==> config.mk <==
export PLATFORM = asap7
export DESIGN_NAME = multicycle_controller
export DESIGN_NICKNAME = d
export VERILOG_FILES = /design/src/rtl/mc_pkg.sv /design/src/rtl/mc_branch_cond.sv /design/src/rtl/multicycle_controller.sv
export SDC_FILE = /design/constraint.sdc
export NUM_CORES = 1
export LEC_CHECK = 0
export ABC_AREA = 0
export BUFFER_PORTS_ARGS = -buffer_cell BUFx3_ASAP7_75t_R
export CAP_MARGIN = 15
export CORE_MARGIN = 1.5
export CORE_UTILIZATION = 30
export CORNER = BC
export CTS_CLUSTER_DIAMETER = 50
export DETAILED_ROUTE_END_ITERATION = 12
export PLACE_DENSITY = 0.58
export SETUP_SLACK_MARGIN = 50.0
export SLEW_MARGIN = 20
export SYNTH_ARGS = -nofsm -noshare
export SYNTH_HDL_FRONTEND = slang
export SYNTH_SLANG_ARGS = --single-unit
==> constraint.sdc <==
# times in ps, capacitances in fF
create_clock -name clk -period 369 [get_ports clk]
set_clock_uncertainty 10 [all_clocks]
set_input_delay 55.35 -clock clk [delete_from_list [all_inputs] [get_ports clk]]
set_output_delay 55.35 -clock clk [all_outputs]
set_load 5 [all_outputs]
==> src/rtl/mc_pkg.sv <==
// Shared encodings for the multicycle RV32I controller: FSM states, ALU ops,
// datapath mux selects and opcode constants.
package mc_pkg;

    typedef enum logic [3:0] {
        S_FETCH,
        S_DECODE,
        S_MEMADR,
        S_MEMREAD,
        S_MEMWB,
        S_MEMWRITE,
        S_EXECR,
        S_EXECI,
        S_ALUWB,
        S_BRANCH,
        S_JAL,
        S_TRAP
    } state_t;

    localparam logic [2:0] ALU_ADD = 3'b000;
    localparam logic [2:0] ALU_SUB = 3'b001;
    localparam logic [2:0] ALU_AND = 3'b010;
    localparam logic [2:0] ALU_OR  = 3'b011;
    localparam logic [2:0] ALU_XOR = 3'b100;
    localparam logic [2:0] ALU_SLT = 3'b101;
    localparam logic [2:0] ALU_SLL = 3'b110;
    localparam logic [2:0] ALU_SRL = 3'b111;

    localparam logic [1:0] ASEL_PC    = 2'b00;
    localparam logic [1:0] ASEL_OLDPC = 2'b01;
    localparam logic [1:0] ASEL_RS1   = 2'b10;

    localparam logic [1:0] BSEL_RS2  = 2'b00;
    localparam logic [1:0] BSEL_IMM  = 2'b01;
    localparam logic [1:0] BSEL_FOUR = 2'b10;

    localparam logic [1:0] RES_ALUOUT  = 2'b00;
    localparam logic [1:0] RES_MEMDATA = 2'b01;
    localparam logic [1:0] RES_ALU     = 2'b10;

    localparam logic [1:0] IMM_I = 2'b00;
    localparam logic [1:0] IMM_S = 2'b01;
    localparam logic [1:0] IMM_B = 2'b10;
    localparam logic [1:0] IMM_J = 2'b11;

    localparam logic [6:0] OP_LW  = 7'b0000011;
    localparam logic [6:0] OP_SW  = 7'b0100011;
    localparam logic [6:0] OP_R   = 7'b0110011;
    localparam logic [6:0] OP_I   = 7'b0010011;
    localparam logic [6:0] OP_BR  = 7'b1100011;
    localparam logic [6:0] OP_JAL = 7'b1101111;

    // funct3 011 (sltu) has no ALU op; the FSM traps before it is used.
    function automatic logic [2:0] alu_op_from_funct3(input logic [2:0] f3, input logic is_sub);
        logic [2:0] op;
        op = ALU_ADD;
        case (f3)
            3'b000:  op = is_sub ? ALU_SUB : ALU_ADD;
            3'b001:  op = ALU_SLL;
            3'b010:  op = ALU_SLT;
            3'b100:  op = ALU_XOR;
            3'b101:  op = ALU_SRL;
            3'b110:  op = ALU_OR;
            3'b111:  op = ALU_AND;
            default: op = ALU_ADD;
        endcase
        return op;
    endfunction

endpackage

==> src/rtl/mc_branch_cond.sv <==
// Branch-taken decision from funct3 and ALU flags of rs1-rs2.
// MC_FULL_BRANCH_EN selects the full condition set; otherwise only beq can be taken.
module mc_branch_cond (
    input  logic [2:0] i_funct3,
    input  logic       i_n,
    input  logic       i_z,
    input  logic       i_c,
    input  logic       i_v,
    output logic       o_taken
);

`ifdef MC_FULL_BRANCH_EN
    always_comb begin
        o_taken = 1'b0;
        case (i_funct3)
            3'b000:  o_taken = i_z;
            3'b001:  o_taken = !i_z;
            3'b100:  o_taken = i_n ^ i_v;
            3'b101:  o_taken = !(i_n ^ i_v);
            3'b110:  o_taken = !i_c;
            3'b111:  o_taken = i_c;
            default: o_taken = 1'b0;
        endcase
    end
`else
    logic w_unused_flags;

    assign w_unused_flags = ^{i_n, i_c, i_v};
    assign o_taken        = (i_funct3 == 3'b000) & i_z;
`endif

endmodule

==> src/rtl/multicycle_controller.sv <==
// Sequencing FSM for the multicycle RV32I core (shared ALU, unified memory port).
// MC_FULL_BRANCH_EN enables all six branch conditions and traps funct3 010/011.
//   state    | meaning
//   FETCH    | read instr at PC, PC <= PC+4 when memory ready
//   DECODE   | ALUOut <= OldPC+imm, dispatch on opcode
//   MEMADR   | ALUOut <= rs1+imm
//   MEMREAD  | read data at ALUOut until ready
//   MEMWB    | rd <= mem data
//   MEMWRITE | write data at ALUOut until ready
//   EXECR/I  | ALUOut <= rs1 op rs2/imm
//   ALUWB    | rd <= ALUOut
//   BRANCH   | compare rs1-rs2, PC <= target if taken
//   JAL      | PC <= target, ALUOut <= OldPC+4
//   TRAP     | unsupported instruction, held until reset
module multicycle_controller
    import mc_pkg::*;
(
    input  logic       clk,
    input  logic       reset,
    input  logic [6:0] opcode,
    input  logic [2:0] funct3,
    input  logic       funct7b5,
    input  logic       N,
    input  logic       Z,
    input  logic       C,
    input  logic       V,
    input  logic       mem_ready,
    output logic       pc_wren,
    output logic       ir_wren,
    output logic       dmem_wren,
    output logic       regfile_wren,
    output logic       adr_sel,
    output logic [1:0] ALU_asel,
    output logic [1:0] ALU_bsel,
    output logic [1:0] result_sel,
    output logic [1:0] ximm_sel,
    output logic [2:0] ALU_control,
    output logic       instr_done,
    output logic       illegal
);

    state_t r_state;
    state_t w_next;
    logic   w_taken;

    mc_branch_cond u_branch_cond (
        .i_funct3 (funct3),
        .i_n      (N),
        .i_z      (Z),
        .i_c      (C),
        .i_v      (V),
        .o_taken  (w_taken)
    );

    always_ff @(posedge clk) begin
        if (reset) r_state <= S_FETCH;
        else       r_state <= w_next;
    end

    always_comb begin
        w_next       = r_state;
        pc_wren      = 1'b0;
        ir_wren      = 1'b0;
        dmem_wren    = 1'b0;
        regfile_wren = 1'b0;
        adr_sel      = 1'b0;
        ALU_asel     = ASEL_PC;
        ALU_bsel     = BSEL_RS2;
        result_sel   = RES_ALUOUT;
        ximm_sel     = IMM_I;
        ALU_control  = ALU_ADD;
        instr_done   = 1'b0;
        illegal      = 1'b0;

        case (r_state)
            S_FETCH: begin
                ALU_asel   = ASEL_PC;
                ALU_bsel   = BSEL_FOUR;
                result_sel = RES_ALU;
                if (mem_ready) begin
                    ir_wren = 1'b1;
                    pc_wren = 1'b1;
                    w_next  = S_DECODE;
                end
            end
            S_DECODE: begin
                ALU_asel = ASEL_OLDPC;
                ALU_bsel = BSEL_IMM;
                if (opcode == OP_BR)       ximm_sel = IMM_B;
                else if (opcode == OP_JAL) ximm_sel = IMM_J;
                case (opcode)
                    OP_LW, OP_SW: w_next = S_MEMADR;
                    OP_R:         w_next = S_EXECR;
                    OP_I:         w_next = S_EXECI;
`ifdef MC_FULL_BRANCH_EN
                    OP_BR:        w_next = (funct3[2:1] == 2'b01) ? S_TRAP : S_BRANCH;
`else
                    OP_BR:        w_next = S_BRANCH;
`endif
                    OP_JAL:       w_next = S_JAL;
                    default:      w_next = S_TRAP;
                endcase
            end
            S_MEMADR: begin
                ALU_asel = ASEL_RS1;
                ALU_bsel = BSEL_IMM;
                ximm_sel = (opcode == OP_SW) ? IMM_S : IMM_I;
                w_next   = (opcode == OP_SW) ? S_MEMWRITE : S_MEMREAD;
            end
            S_MEMREAD: begin
                adr_sel = 1'b1;
                if (mem_ready) w_next = S_MEMWB;
            end
            S_MEMWB: begin
                result_sel   = RES_MEMDATA;
                regfile_wren = 1'b1;
                instr_done   = 1'b1;
                w_next       = S_FETCH;
            end
            S_MEMWRITE: begin
                adr_sel   = 1'b1;
                dmem_wren = 1'b1;
                if (mem_ready) begin
                    instr_done = 1'b1;
                    w_next     = S_FETCH;
                end
            end
            S_EXECR, S_EXECI: begin
                ALU_asel    = ASEL_RS1;
                ALU_bsel    = (r_state == S_EXECR) ? BSEL_RS2 : BSEL_IMM;
                ALU_control = alu_op_from_funct3(funct3, (r_state == S_EXECR) && funct7b5);
                w_next      = (funct3 == 3'b011) ? S_TRAP : S_ALUWB;
            end
            S_ALUWB: begin
                result_sel   = RES_ALUOUT;
                regfile_wren = 1'b1;
                instr_done   = 1'b1;
                w_next       = S_FETCH;
            end
            S_BRANCH: begin
                ALU_asel    = ASEL_RS1;
                ALU_bsel    = BSEL_RS2;
                ALU_control = ALU_SUB;
                pc_wren     = w_taken;
                instr_done  = 1'b1;
                w_next      = S_FETCH;
            end
            S_JAL: begin
                pc_wren  = 1'b1;
                ALU_asel = ASEL_OLDPC;
                ALU_bsel = BSEL_FOUR;
                w_next   = S_ALUWB;
            end
            S_TRAP: begin
                illegal = 1'b1;
            end
            default: w_next = S_FETCH;
        endcase

        // Reset overrides everything that could commit architectural state.
        if (reset) begin
            pc_wren      = 1'b0;
            ir_wren      = 1'b0;
            dmem_wren    = 1'b0;
            regfile_wren = 1'b0;
            instr_done   = 1'b0;
            w_next       = S_FETCH;
        end
    end

endmodule
==> results.txt, run 1 <==
----------------------------------------------------
[Status]
  Result of the run ... finished, final reports clean

[Critical path]
  Worst endpoint data arrival time ... 221 ps
  Setup crit end kind ... output port
  Worst Path Class, Setup ... flip-flop to output port
  Critical Path Start Type ... flip-flop
  Data required time at the worst endpoint ... 304 ps
  Worst Path Max Fanout ... 14

[Worst hold path]
  Class of the worst hold path ... input pin to flip-flop

[Clock tree]
  Clock tree root buffer cell ... BUFx2
  Latest clock arrival within the worst-skew pair ... 25 ps
  Number of buffers inserted for hold repair after clock tree synthesis ... 0
  Number of sinks handled by clock tree synthesis ... 4
  Num CTS Buffers ... 3
  Post-cts resize count ... 0
  TritonCTS clock tree ... done
  Maximum buffer depth of the clock tree ... 2
  Count of H-tree levels built during CTS ... 1
  Clock-pin slew reported for the worst setup and hold paths after clock tree synthesis ... 7 ps
  Post-CTS setup buffer count ... 0

[Cells and area]
  # nets final ... 156
  Largest register by flop count ... r_state
  Area growth from synthesis to layout ... 34.50%
  Cell area after layout ... 14.49 µm²
  Number of inserted diodes ... 0
  FILL cells ... 196
  Registers with the most flip-flops ... r_state x4
  Share of cells above drive strength 1 ... 47.06%
  Largest register FFs ... 4

[Floorplanning]
  Core Box Area ... 33.68 µm²
  Starting density of the core ... 31.99%
  Vertical die dimension ... 8.992 µm
  Row cnt ... 21
  DIE WIDTH ... 8.992 µm
  Top-level I/O count ... 36
  Overall die area ... 80.86 µm²

[Timing]
  Final critical-path required period ... 286.3 ps
  RSZ-0062 raised after global routing ... false
  Worst-margin pin slew ... 89.42 ps
  Peak Freq ... 3493 MHz
  Number of pins with negative max-slew slack in the final report ... 0
  Fraction of the cycle the final worst path needs ... 77.58%
  Final-layout setup total negative slack ... 0 ps
  Finish-stage setup viols ... 0
  Final Hold Viols ... 0
  Slew margin rel. ... 72.06%

[Global route]
  Wire length of the first global-routing pass ... 458 µm
  Total congestion overflow ... 0
  Via count of the first global-routing pass ... 1067
  Pin count of the biggest net entering global routing ... 16
  Total global-route track usage ... 4.310%

[Logic synthesis]
  Mean instance size in the synthesized netlist ... 0.1007 µm²
  Syn. warnings ... 1
  Seq cells post-synth ... 4
  Distinct cells, synth ... 29
  Area of the mapped netlist ... 10.78 µm²
  Count of mapped cells out of synthesis ... 107
  Syn_nets ... 125
  Sequential cell area fraction in the yosys report ... 10.83%

[Pwr]
  Cell Pwr Density ... 19940 nW/µm²
  Static leakage ... 0.009853 µW
  Maximum VDD drop ... 3464 µV

[Placement]
  Number of buffer cells added on primary ports ... 32
  Placer Congestion ... 0.4651
  DP Wirelength ... 228.6 µm
  Post-Place Cell Area ... 14.27 µm²

[Routing]
  Antenna-violating nets left ... 0
  Vias per inst ... 6.281
  Routed wire per std cell ... 1.579 µm
  Detailed Routing Iterations Pass 1 ... 2
  DRC violations left ... 0
  Total vias in the final route ... 1118
  DRT iter0 DRCs ... 25
  Final wirelength ... 281 µm

[Run]
  Max capacitance violation total ... 0

----------------------------------------------------
-- cells in the mapped netlist, drive strengths merged --
library cell	n	area, µm²
AND2	12	1.050
INV	14	0.6269
BUF	6	0.5249
AND4	5	0.5103
AOI21	1	0.1166
OA21	4	0.4082
XNOR2	2	0.3208
AO221	1	0.1458
NOR2	4	0.3499
OA211	5	0.5832
OA22	1	0.1458
AND3	14	1.239
OR4	3	0.3208
AND5	3	0.3499
NAND2	3	0.2624
OR5	1	0.1166
AO21	12	1.050
OA31	1	0.2187
XOR2	1	0.1750
OR2	1	0.08748
DFFHQN	4	1.166
AO32	5	0.5832
OR3	3	0.2624
NAND3	1	0.1604
-- critical path: stages (launching register included) --
cell	delay, ps
DFFHQNx1	65
INVx1	28
AND2x2	26
AND5x1	31
AO21x1	12
AO21x1	13
BUFx3	16
-- layer usage --
layer / global-route usage (%) / wire length [µm]
M2: 8.913 / 104
M6: 0 / 0
M5: 2.811 / 26
M4: 1.302 / 19
M7: 0 / 0
M3: 8.168 / 130
-- placed cells by master, fill, tap and decap left out, types with 2 or more instances in the layout --
cell	synthesis	final
BUFx2	4	3
OR4x1	2	2
AO32x1	5	5
OR3x1	3	3
BUFx3	1	32
AND3x1	13	13
DFFHQNx1	4	4
OA211x2	5	5
AND4x1	5	5
AO21x1	12	12
AND5x1	3	3
INVx1	13	13
AND2x2	12	12
XNOR2x2	2	2
NOR2x1	4	4
OA21x2	4	4
NAND2x1	3	3
-- power breakdown --
part	switching [µW]	internal, µW	total [µW]
Sequential	22.1	27.7	49.8
Clock	6.10	10.7	16.8
Combinational	111	112	222
Total	139	150	289
-- logic make-up after synthesis --
kind of cell           synth area share [%]
AO/OA/AOI/OAI                         30.18
buffers and inverters                 10.69
flip-flops                            10.83
XOR/XNOR                              4.601
AND/OR/NAND/NOR                       43.71
-- area by class of cell --
type	count	area [µm²]	area share, %
Timing Repair Buffer	32	2.799	19.32
Inverter	14	0.6269	4.326
Multi-Input combinational cell	83	8.456	58.35
Tap cell	42	1.225	8.451
Clock buffer	3	0.2187	1.509
Sequential cell	4	1.166	8.048
-- metrics by stage --
stage	std cells	total power [µW]	hold slack (ps)	util (%)	setup WS [ps]
finish	178	289.0	41.54	43.03	82.74
global route	178	299.1	41.73	43.03	74.21
CTS	178	290.1	41.20	43.03	84.10
detailed placement	175	273.2	67.93	42.38	111.0
global placement	175	272.6	68.39	42.38	111.4
floorplan	107	226.7	54.40	-	134.3
-- final timing paths --
| path | from | to | cells after the start | slack, ps |
|---|---|---|---|---|
| max | r_state[0]$_SDFFE_PP0P_ | pc_wren | 6 | 83 |
| min | reset | r_state[2]$_SDFFE_PP0P_ | 3 | 42 |
| min reg2reg | r_state[3]$_SDFFE_PP0P_ | r_state[2]$_SDFFE_PP0P_ | 2 | 70 |
| max reg2reg | r_state[1]$_SDFFE_PP0P_ | r_state[0]$_SDFFE_PP0P_ | 5 | 139 |
(Power assumes the default switching activity.)
==> run 2, diff against run 1 <==
Settings changed: PLACE_DENSITY 0.58 to 0.6.
Clock period 369 ps to 260 ps, I/O delays scaled along.
==> results.txt, run 2 (synthesis gave the netlist of run 1 again) <==
----------------------------------------------------
[Routing]
  DRT iter0 DRCs ... 42
  Antenna-violating nets left ... 0
  DRC violations left ... 0
  Detailed Routing Iterations Pass 1 ... 4
  Final wirelength ... 321 µm
  Routed wire per std cell ... 1.655 µm
  Vias per inst ... 6.448
  Total vias in the final route ... 1251

[Clock tree]
  Clock tree root buffer cell ... BUFx2
  Number of sinks handled by clock tree synthesis ... 4
  TritonCTS clock tree ... done
  Count of H-tree levels built during CTS ... 1
  Num CTS Buffers ... 3
  Number of buffers inserted for hold repair after clock tree synthesis ... 0
  Clock-pin slew reported for the worst setup and hold paths after clock tree synthesis ... 7 ps
  Latest clock arrival within the worst-skew pair ... 26 ps
  Maximum buffer depth of the clock tree ... 2

[Pwr]
  Part of the total power dissipated in combinational logic ... 83.2%
  Seq pwr share ... 11.7%
  Reported net switching power ... 216.3 µW
  Cell internal power dissipation ... 262.1 µW
  Cell Pwr Density ... 28860 nW/µm²
  Switching share of power ... 45.21%
  Clock network fraction of design power ... 5.1%
  Static leakage ... 0.01283 µW
  Maximum VDD drop ... 6069 µV

[Critical path]
  Worst Path Class, Setup ... flip-flop to output port
  Data required time at the worst endpoint ... 211 ps
  Worst Path Max Fanout ... 7
  Worst endpoint data arrival time ... 178 ps
  Critical Path Start Type ... flip-flop
  Setup crit end kind ... output port

[Timing]
  Final-layout setup total negative slack ... 0 ps
  Final critical-path required period ... 226.5 ps
  Slew margin rel. ... 87.95%
  Number of pins with negative max-slew slack in the final report ... 0
  Worst-margin pin slew ... 38.55 ps
  Fraction of the cycle the final worst path needs ... 87.13%
  Peak Freq ... 4414 MHz
  Final Hold Viols ... 0
  RSZ-0062 raised after global routing ... true
  Finish-stage setup viols ... 0

[Global route]
  Via count of the first global-routing pass ... 1127
  Total congestion overflow ... 0
  Wire length of the first global-routing pass ... 507 µm
  Total global-route track usage ... 4.814%
  Pin count of the biggest net entering global routing ... 13

[Placement]
  Placer Congestion ... 0.4676
  DP Wirelength ... 232 µm
  Post-Place Cell Area ... 14.57 µm²
  Number of buffer cells added on primary ports ... 32

[Floorplanning]
  DIE WIDTH ... 8.992 µm
  Vertical die dimension ... 8.992 µm
  Core Box Area ... 33.68 µm²
  Starting density of the core ... 31.99%
  Top-level I/O count ... 36
  Overall die area ... 80.86 µm²
  Row cnt ... 21

[Cells and area]
  Largest register by flop count ... r_state
  Commonest cells after routing, fill and taps aside ... 39 x BUFx3, 12 x AO21x1, 11 x INVx1, 11 x AND2x2, 11 x AND3x1
  Largest register FFs ... 4
  Share of cells above drive strength 1 ... 57.89%
  Commonest non-fill, non-tap cell in the layout ... BUFx3
  Number of inserted diodes ... 0
  Cell area after layout ... 16.58 µm²
  Registers with the most flip-flops ... r_state x4
  FILL cells ... 179
  # nets final ... 172
  Area growth from synthesis to layout ... 53.85%

[Worst hold path]
  Class of the worst hold path ... input pin to flip-flop

[Status]
  Result of the run ... finished, final reports clean

[Run]
  Max capacitance violation total ... 0

----------------------------------------------------
-- run 2: stage by stage --
step                      util [%]  total power (µW)  std cells  setup slack (ps)  hold slack [ps]
after floorplan                  -             323.7        107             51.79            38.05
after global placement       43.25             397.0        178             42.02            52.02
after global routing         49.22             494.2        194             30.41            28.01
final                        49.22             478.4        194             33.46            27.47
after CTS                    47.45             467.1        190             35.07            27.01
after detailed placement     43.25             398.0        178             41.77            51.84
-- run 2: power by group through the flow --
| stage | combinational [µW] | clock, µW | sequential, µW |
|---|---|---|---|
| after CTS | 387 | 24.6 | 55.5 |
| after global routing | 412 | 25.8 | 56.6 |
| after floorplan | 275 | 0 | 48.4 |
| final | 398 | 24.5 | 55.9 |
| after global placement | 338 | 0 | 59.3 |
| after detailed placement | 338 | 0 | 59.6 |
-- run 2: final cells by class --
cell class | count | area (µm²) | share of cell area [%]
multi-input combinational | 83 | 8.558 | 51.63
timing repair buffer | 47 | 4.549 | 27.44
tap | 42 | 1.225 | 7.388
sequential | 4 | 1.210 | 7.300
inverter | 14 | 0.7290 | 4.398
clock buffer | 3 | 0.2187 | 1.319
timing repair inverter | 1 | 0.08748 | 0.5277
-- run 2: layer usage --
metal	up-vias	wire length, µm	GRT usage, %
M7	-	0	0
M6	0	0	0
M5	0	26	2.108
M4	27	37	1.875
M3	122	156	9.833
M2	617	100	9.636
M1	485	-	-
-- run 2: what timing repair did --
item | CTS | global route
resized for setup | 16 | 9
pin swaps | 6 | 9
hold endpoints to repair | 0 | 0
endpoints found under the setup margin | 17 | 17
setup buffers | 8 | 4
cloned | 1 | 0
-- run 2: path summary, 6_finish.rpt --
check / start / end / slack (ps) / depth (start not counted)
max: r_state[2]$_SDFFE_PP0P_ / ALU_control[0] / 33 / 6
min: reset / r_state[2]$_SDFFE_PP0P_ / 27 / 3
max reg2reg: r_state[2]$_SDFFE_PP0P_ / r_state[3]$_SDFFE_PP0P_ / 48 / 7
min reg2reg: r_state[0]$_SDFFE_PP0P_ / r_state[2]$_SDFFE_PP0P_ / 67 / 3
-- run 2: worst max-delay path, stage by stage (launching register included) --
cell	delay, ps
DFFHQNx2	55
NOR2x1	15
AND3x1	19
AO21x1	14
AO21x1	13
AO32x1	18
BUFx3	17
==> run 3, diff against run 2 <==
Settings changed: PLACE_DENSITY 0.6 to not set, PLACE_DENSITY_LB_ADDON set to 0.3.
==> results.txt, run 3 (synthesis gave the netlist of run 1 again) <==
----------------------------------------------------
[Status]
  Result of the run ... finished, final reports clean

[Floorplanning]
  Starting density of the core ... 31.99%
  Core Box Area ... 33.68 µm²
  Top-level I/O count ... 36
  Row cnt ... 21
  Overall die area ... 80.86 µm²
  Vertical die dimension ... 8.992 µm
  DIE WIDTH ... 8.992 µm

[Clock tree]
  Count of H-tree levels built during CTS ... 1
  Latest clock arrival within the worst-skew pair ... 25 ps
  Num CTS Buffers ... 3
  Maximum buffer depth of the clock tree ... 2
  Clock-pin slew reported for the worst setup and hold paths after clock tree synthesis ... 7 ps
  Clock tree root buffer cell ... BUFx2
  Number of sinks handled by clock tree synthesis ... 4
  TritonCTS clock tree ... done

[Routing]
  Length of routed wiring on M2 ... 95 µm
  Antenna-violating nets left ... 0
  Detailed Routing Iterations Pass 1 ... 2
  Final wirelength ... 324 µm
  DRC violations left ... 0
  Total vias in the final route ... 1225
  Vias per inst ... 6.314
  Routed wire per std cell ... 1.670 µm
  Sum of M3 wire segment lengths after detailed routing ... 163 µm
  DRT iter0 DRCs ... 16
  M4 WL post-DR ... 35 µm

[Timing]
  Final Hold Viols ... 0
  Peak Freq ... 4493 MHz
  Final critical-path required period ... 222.5 ps
  Finish-stage setup viols ... 0
  Final-layout setup total negative slack ... 0 ps
  Fraction of the cycle the final worst path needs ... 85.59%
  RSZ-0062 raised after global routing ... true
  Worst-margin pin slew ... 39.73 ps
  Number of pins with negative max-slew slack in the final report ... 0
  Slew margin rel. ... 87.58%

[Pwr]
  Clock network fraction of design power ... 4.9%
  Seq pwr share ... 11.5%
  Static leakage ... 0.01246 µW
  Part of the total power dissipated in combinational logic ... 83.5%
  Cell internal power dissipation ... 276.1 µW
  Reported net switching power ... 218.4 µW
  Cell Pwr Density ... 29700 nW/µm²
  Maximum VDD drop ... 5661 µV
  Switching share of power ... 44.17%

[Critical path]
  Worst Path Max Fanout ... 10
  Critical Path Start Type ... flip-flop
  Beginning of the critical path ... r_state[2]$_SDFFE_PP0P_
  Setup crit end kind ... output port
  Worst flop-to-flop path startpoint ... r_state[0]$_SDFFE_PP0P_
  Data required time at the worst endpoint ... 211 ps
  Worst Path Class, Setup ... flip-flop to output port
  Reg-to-reg endpoint ... r_state[0]$_SDFFE_PP0P_
  Cells on worst reg2reg path ... 7
  Worst endpoint data arrival time ... 174 ps
  Register-to-register setup slack ... 54 ps

[Global route]
  Total congestion overflow ... 0
  Wire length of the first global-routing pass ... 503 µm
  Via count of the first global-routing pass ... 1204
  Pin count of the biggest net entering global routing ... 13
  Total global-route track usage ... 4.805%

[Placement]
  Post-Place Cell Area ... 14.57 µm²
  Number of buffer cells added on primary ports ... 32
  DP Wirelength ... 240.7 µm
  Placer Congestion ... 0.4709
  Cell count after placement ... 178

[Cells and area]
  Largest register by flop count ... r_state
  Registers with the most flip-flops ... r_state x4
  Number of inserted diodes ... 0
  Area growth from synthesis to layout ... 54.53%
  Commonest cells after routing, fill and taps aside ... 44 x BUFx3, 12 x AO21x1, 11 x INVx1, 11 x AND3x1, 10 x AND2x2
  Share of cells above drive strength 1 ... 59.21%
  Largest register FFs ... 4
  # nets final ... 172
  Commonest non-fill, non-tap cell in the layout ... BUFx3
  Finished Layout Cells ... 194
  Final Util ... 49.44%
  Cell area after layout ... 16.65 µm²

[Worst hold path]
  Worst hold path endpoint ... r_state[2]$_SDFFE_PP0P_
  Launch point of the worst hold path ... reset
  Worst hold path stage count ... 3
  Class of the worst hold path ... input pin to flip-flop

[Run]
  Max capacitance violation total ... 0

----------------------------------------------------
==> run 3: cell type report <==
| type | instances | area (µm²) |
|---|---|---|
| inverters | 14 | 0.6707 |
| multi-input cells | 83 | 8.792 |
| flip-flops and latches | 4 | 1.225 |
| fillers | 198 | 17.03 |
| repair buffers | 48 | 4.520 |
| well taps | 42 | 1.225 |
| clock buffers | 3 | 0.2187 |
==> run 3: worst max path at each step <==
| stage | endpoint | slack, ps | cells after the start |
|---|---|---|---|
| 3_5_place_dp | r_state[0]$_SDFFE_PP0P_ | 43 | 6 |
| 4_1_cts | pc_wren | 38 | 5 |
| 5_1_grt | instr_done | 33 | 5 |
| 2_1_floorplan | pc_wren | 52 | 4 |
| 3_3_place_gp | pc_wren | 43 | 6 |
| 6_report | instr_done | 37 | 5 |
==> run 3: power by group through the flow <==
stage	registers (µW)	clock network, µW	logic, µW
finish	57.0	24.4	413
global route	57.5	26.0	426
CTS	55.3	24.3	400
detailed placement	60.5	0	338
global placement	60.4	0	336
floorplan	48.4	0	275
==> run 3: repair_timing <==
item                                    CTS  global route
endpoints found under the setup margin   18            18
pin swaps                                 6             4
hold buffers                              0             0
gates resized for setup                  15             3
hold endpoints to repair                  0             0
setup buffers                            10             3
==> run 3: metal layers <==
metal	GRT usage [%]	vias up	part of all wire (%)
M1	-	484	-
M4	2.344	30	11
M6	0	0	0
M7	0	-	0
M2	8.549	618	29
M3	10.31	93	50
M5	2.216	0	9.0
==> run 3: stage by stage <==
step	hold WS (ps)	total power [µW]	setup WS, ps
CTS	25.88	479.2	38.36
detailed placement	50.93	398.4	42.71
floorplan	38.05	323.7	51.79
finish	25.23	494.5	37.45
global placement	51.23	396.5	43.30
global route	25.35	509.6	33.05
==> run 3: critical path: stages (launching register included) <==
cell and delay, ps:
DFFHQNx2 51, INVx2 21, AND2x2 26, OA21x2 18
OA21x2 15, BUFx3 16
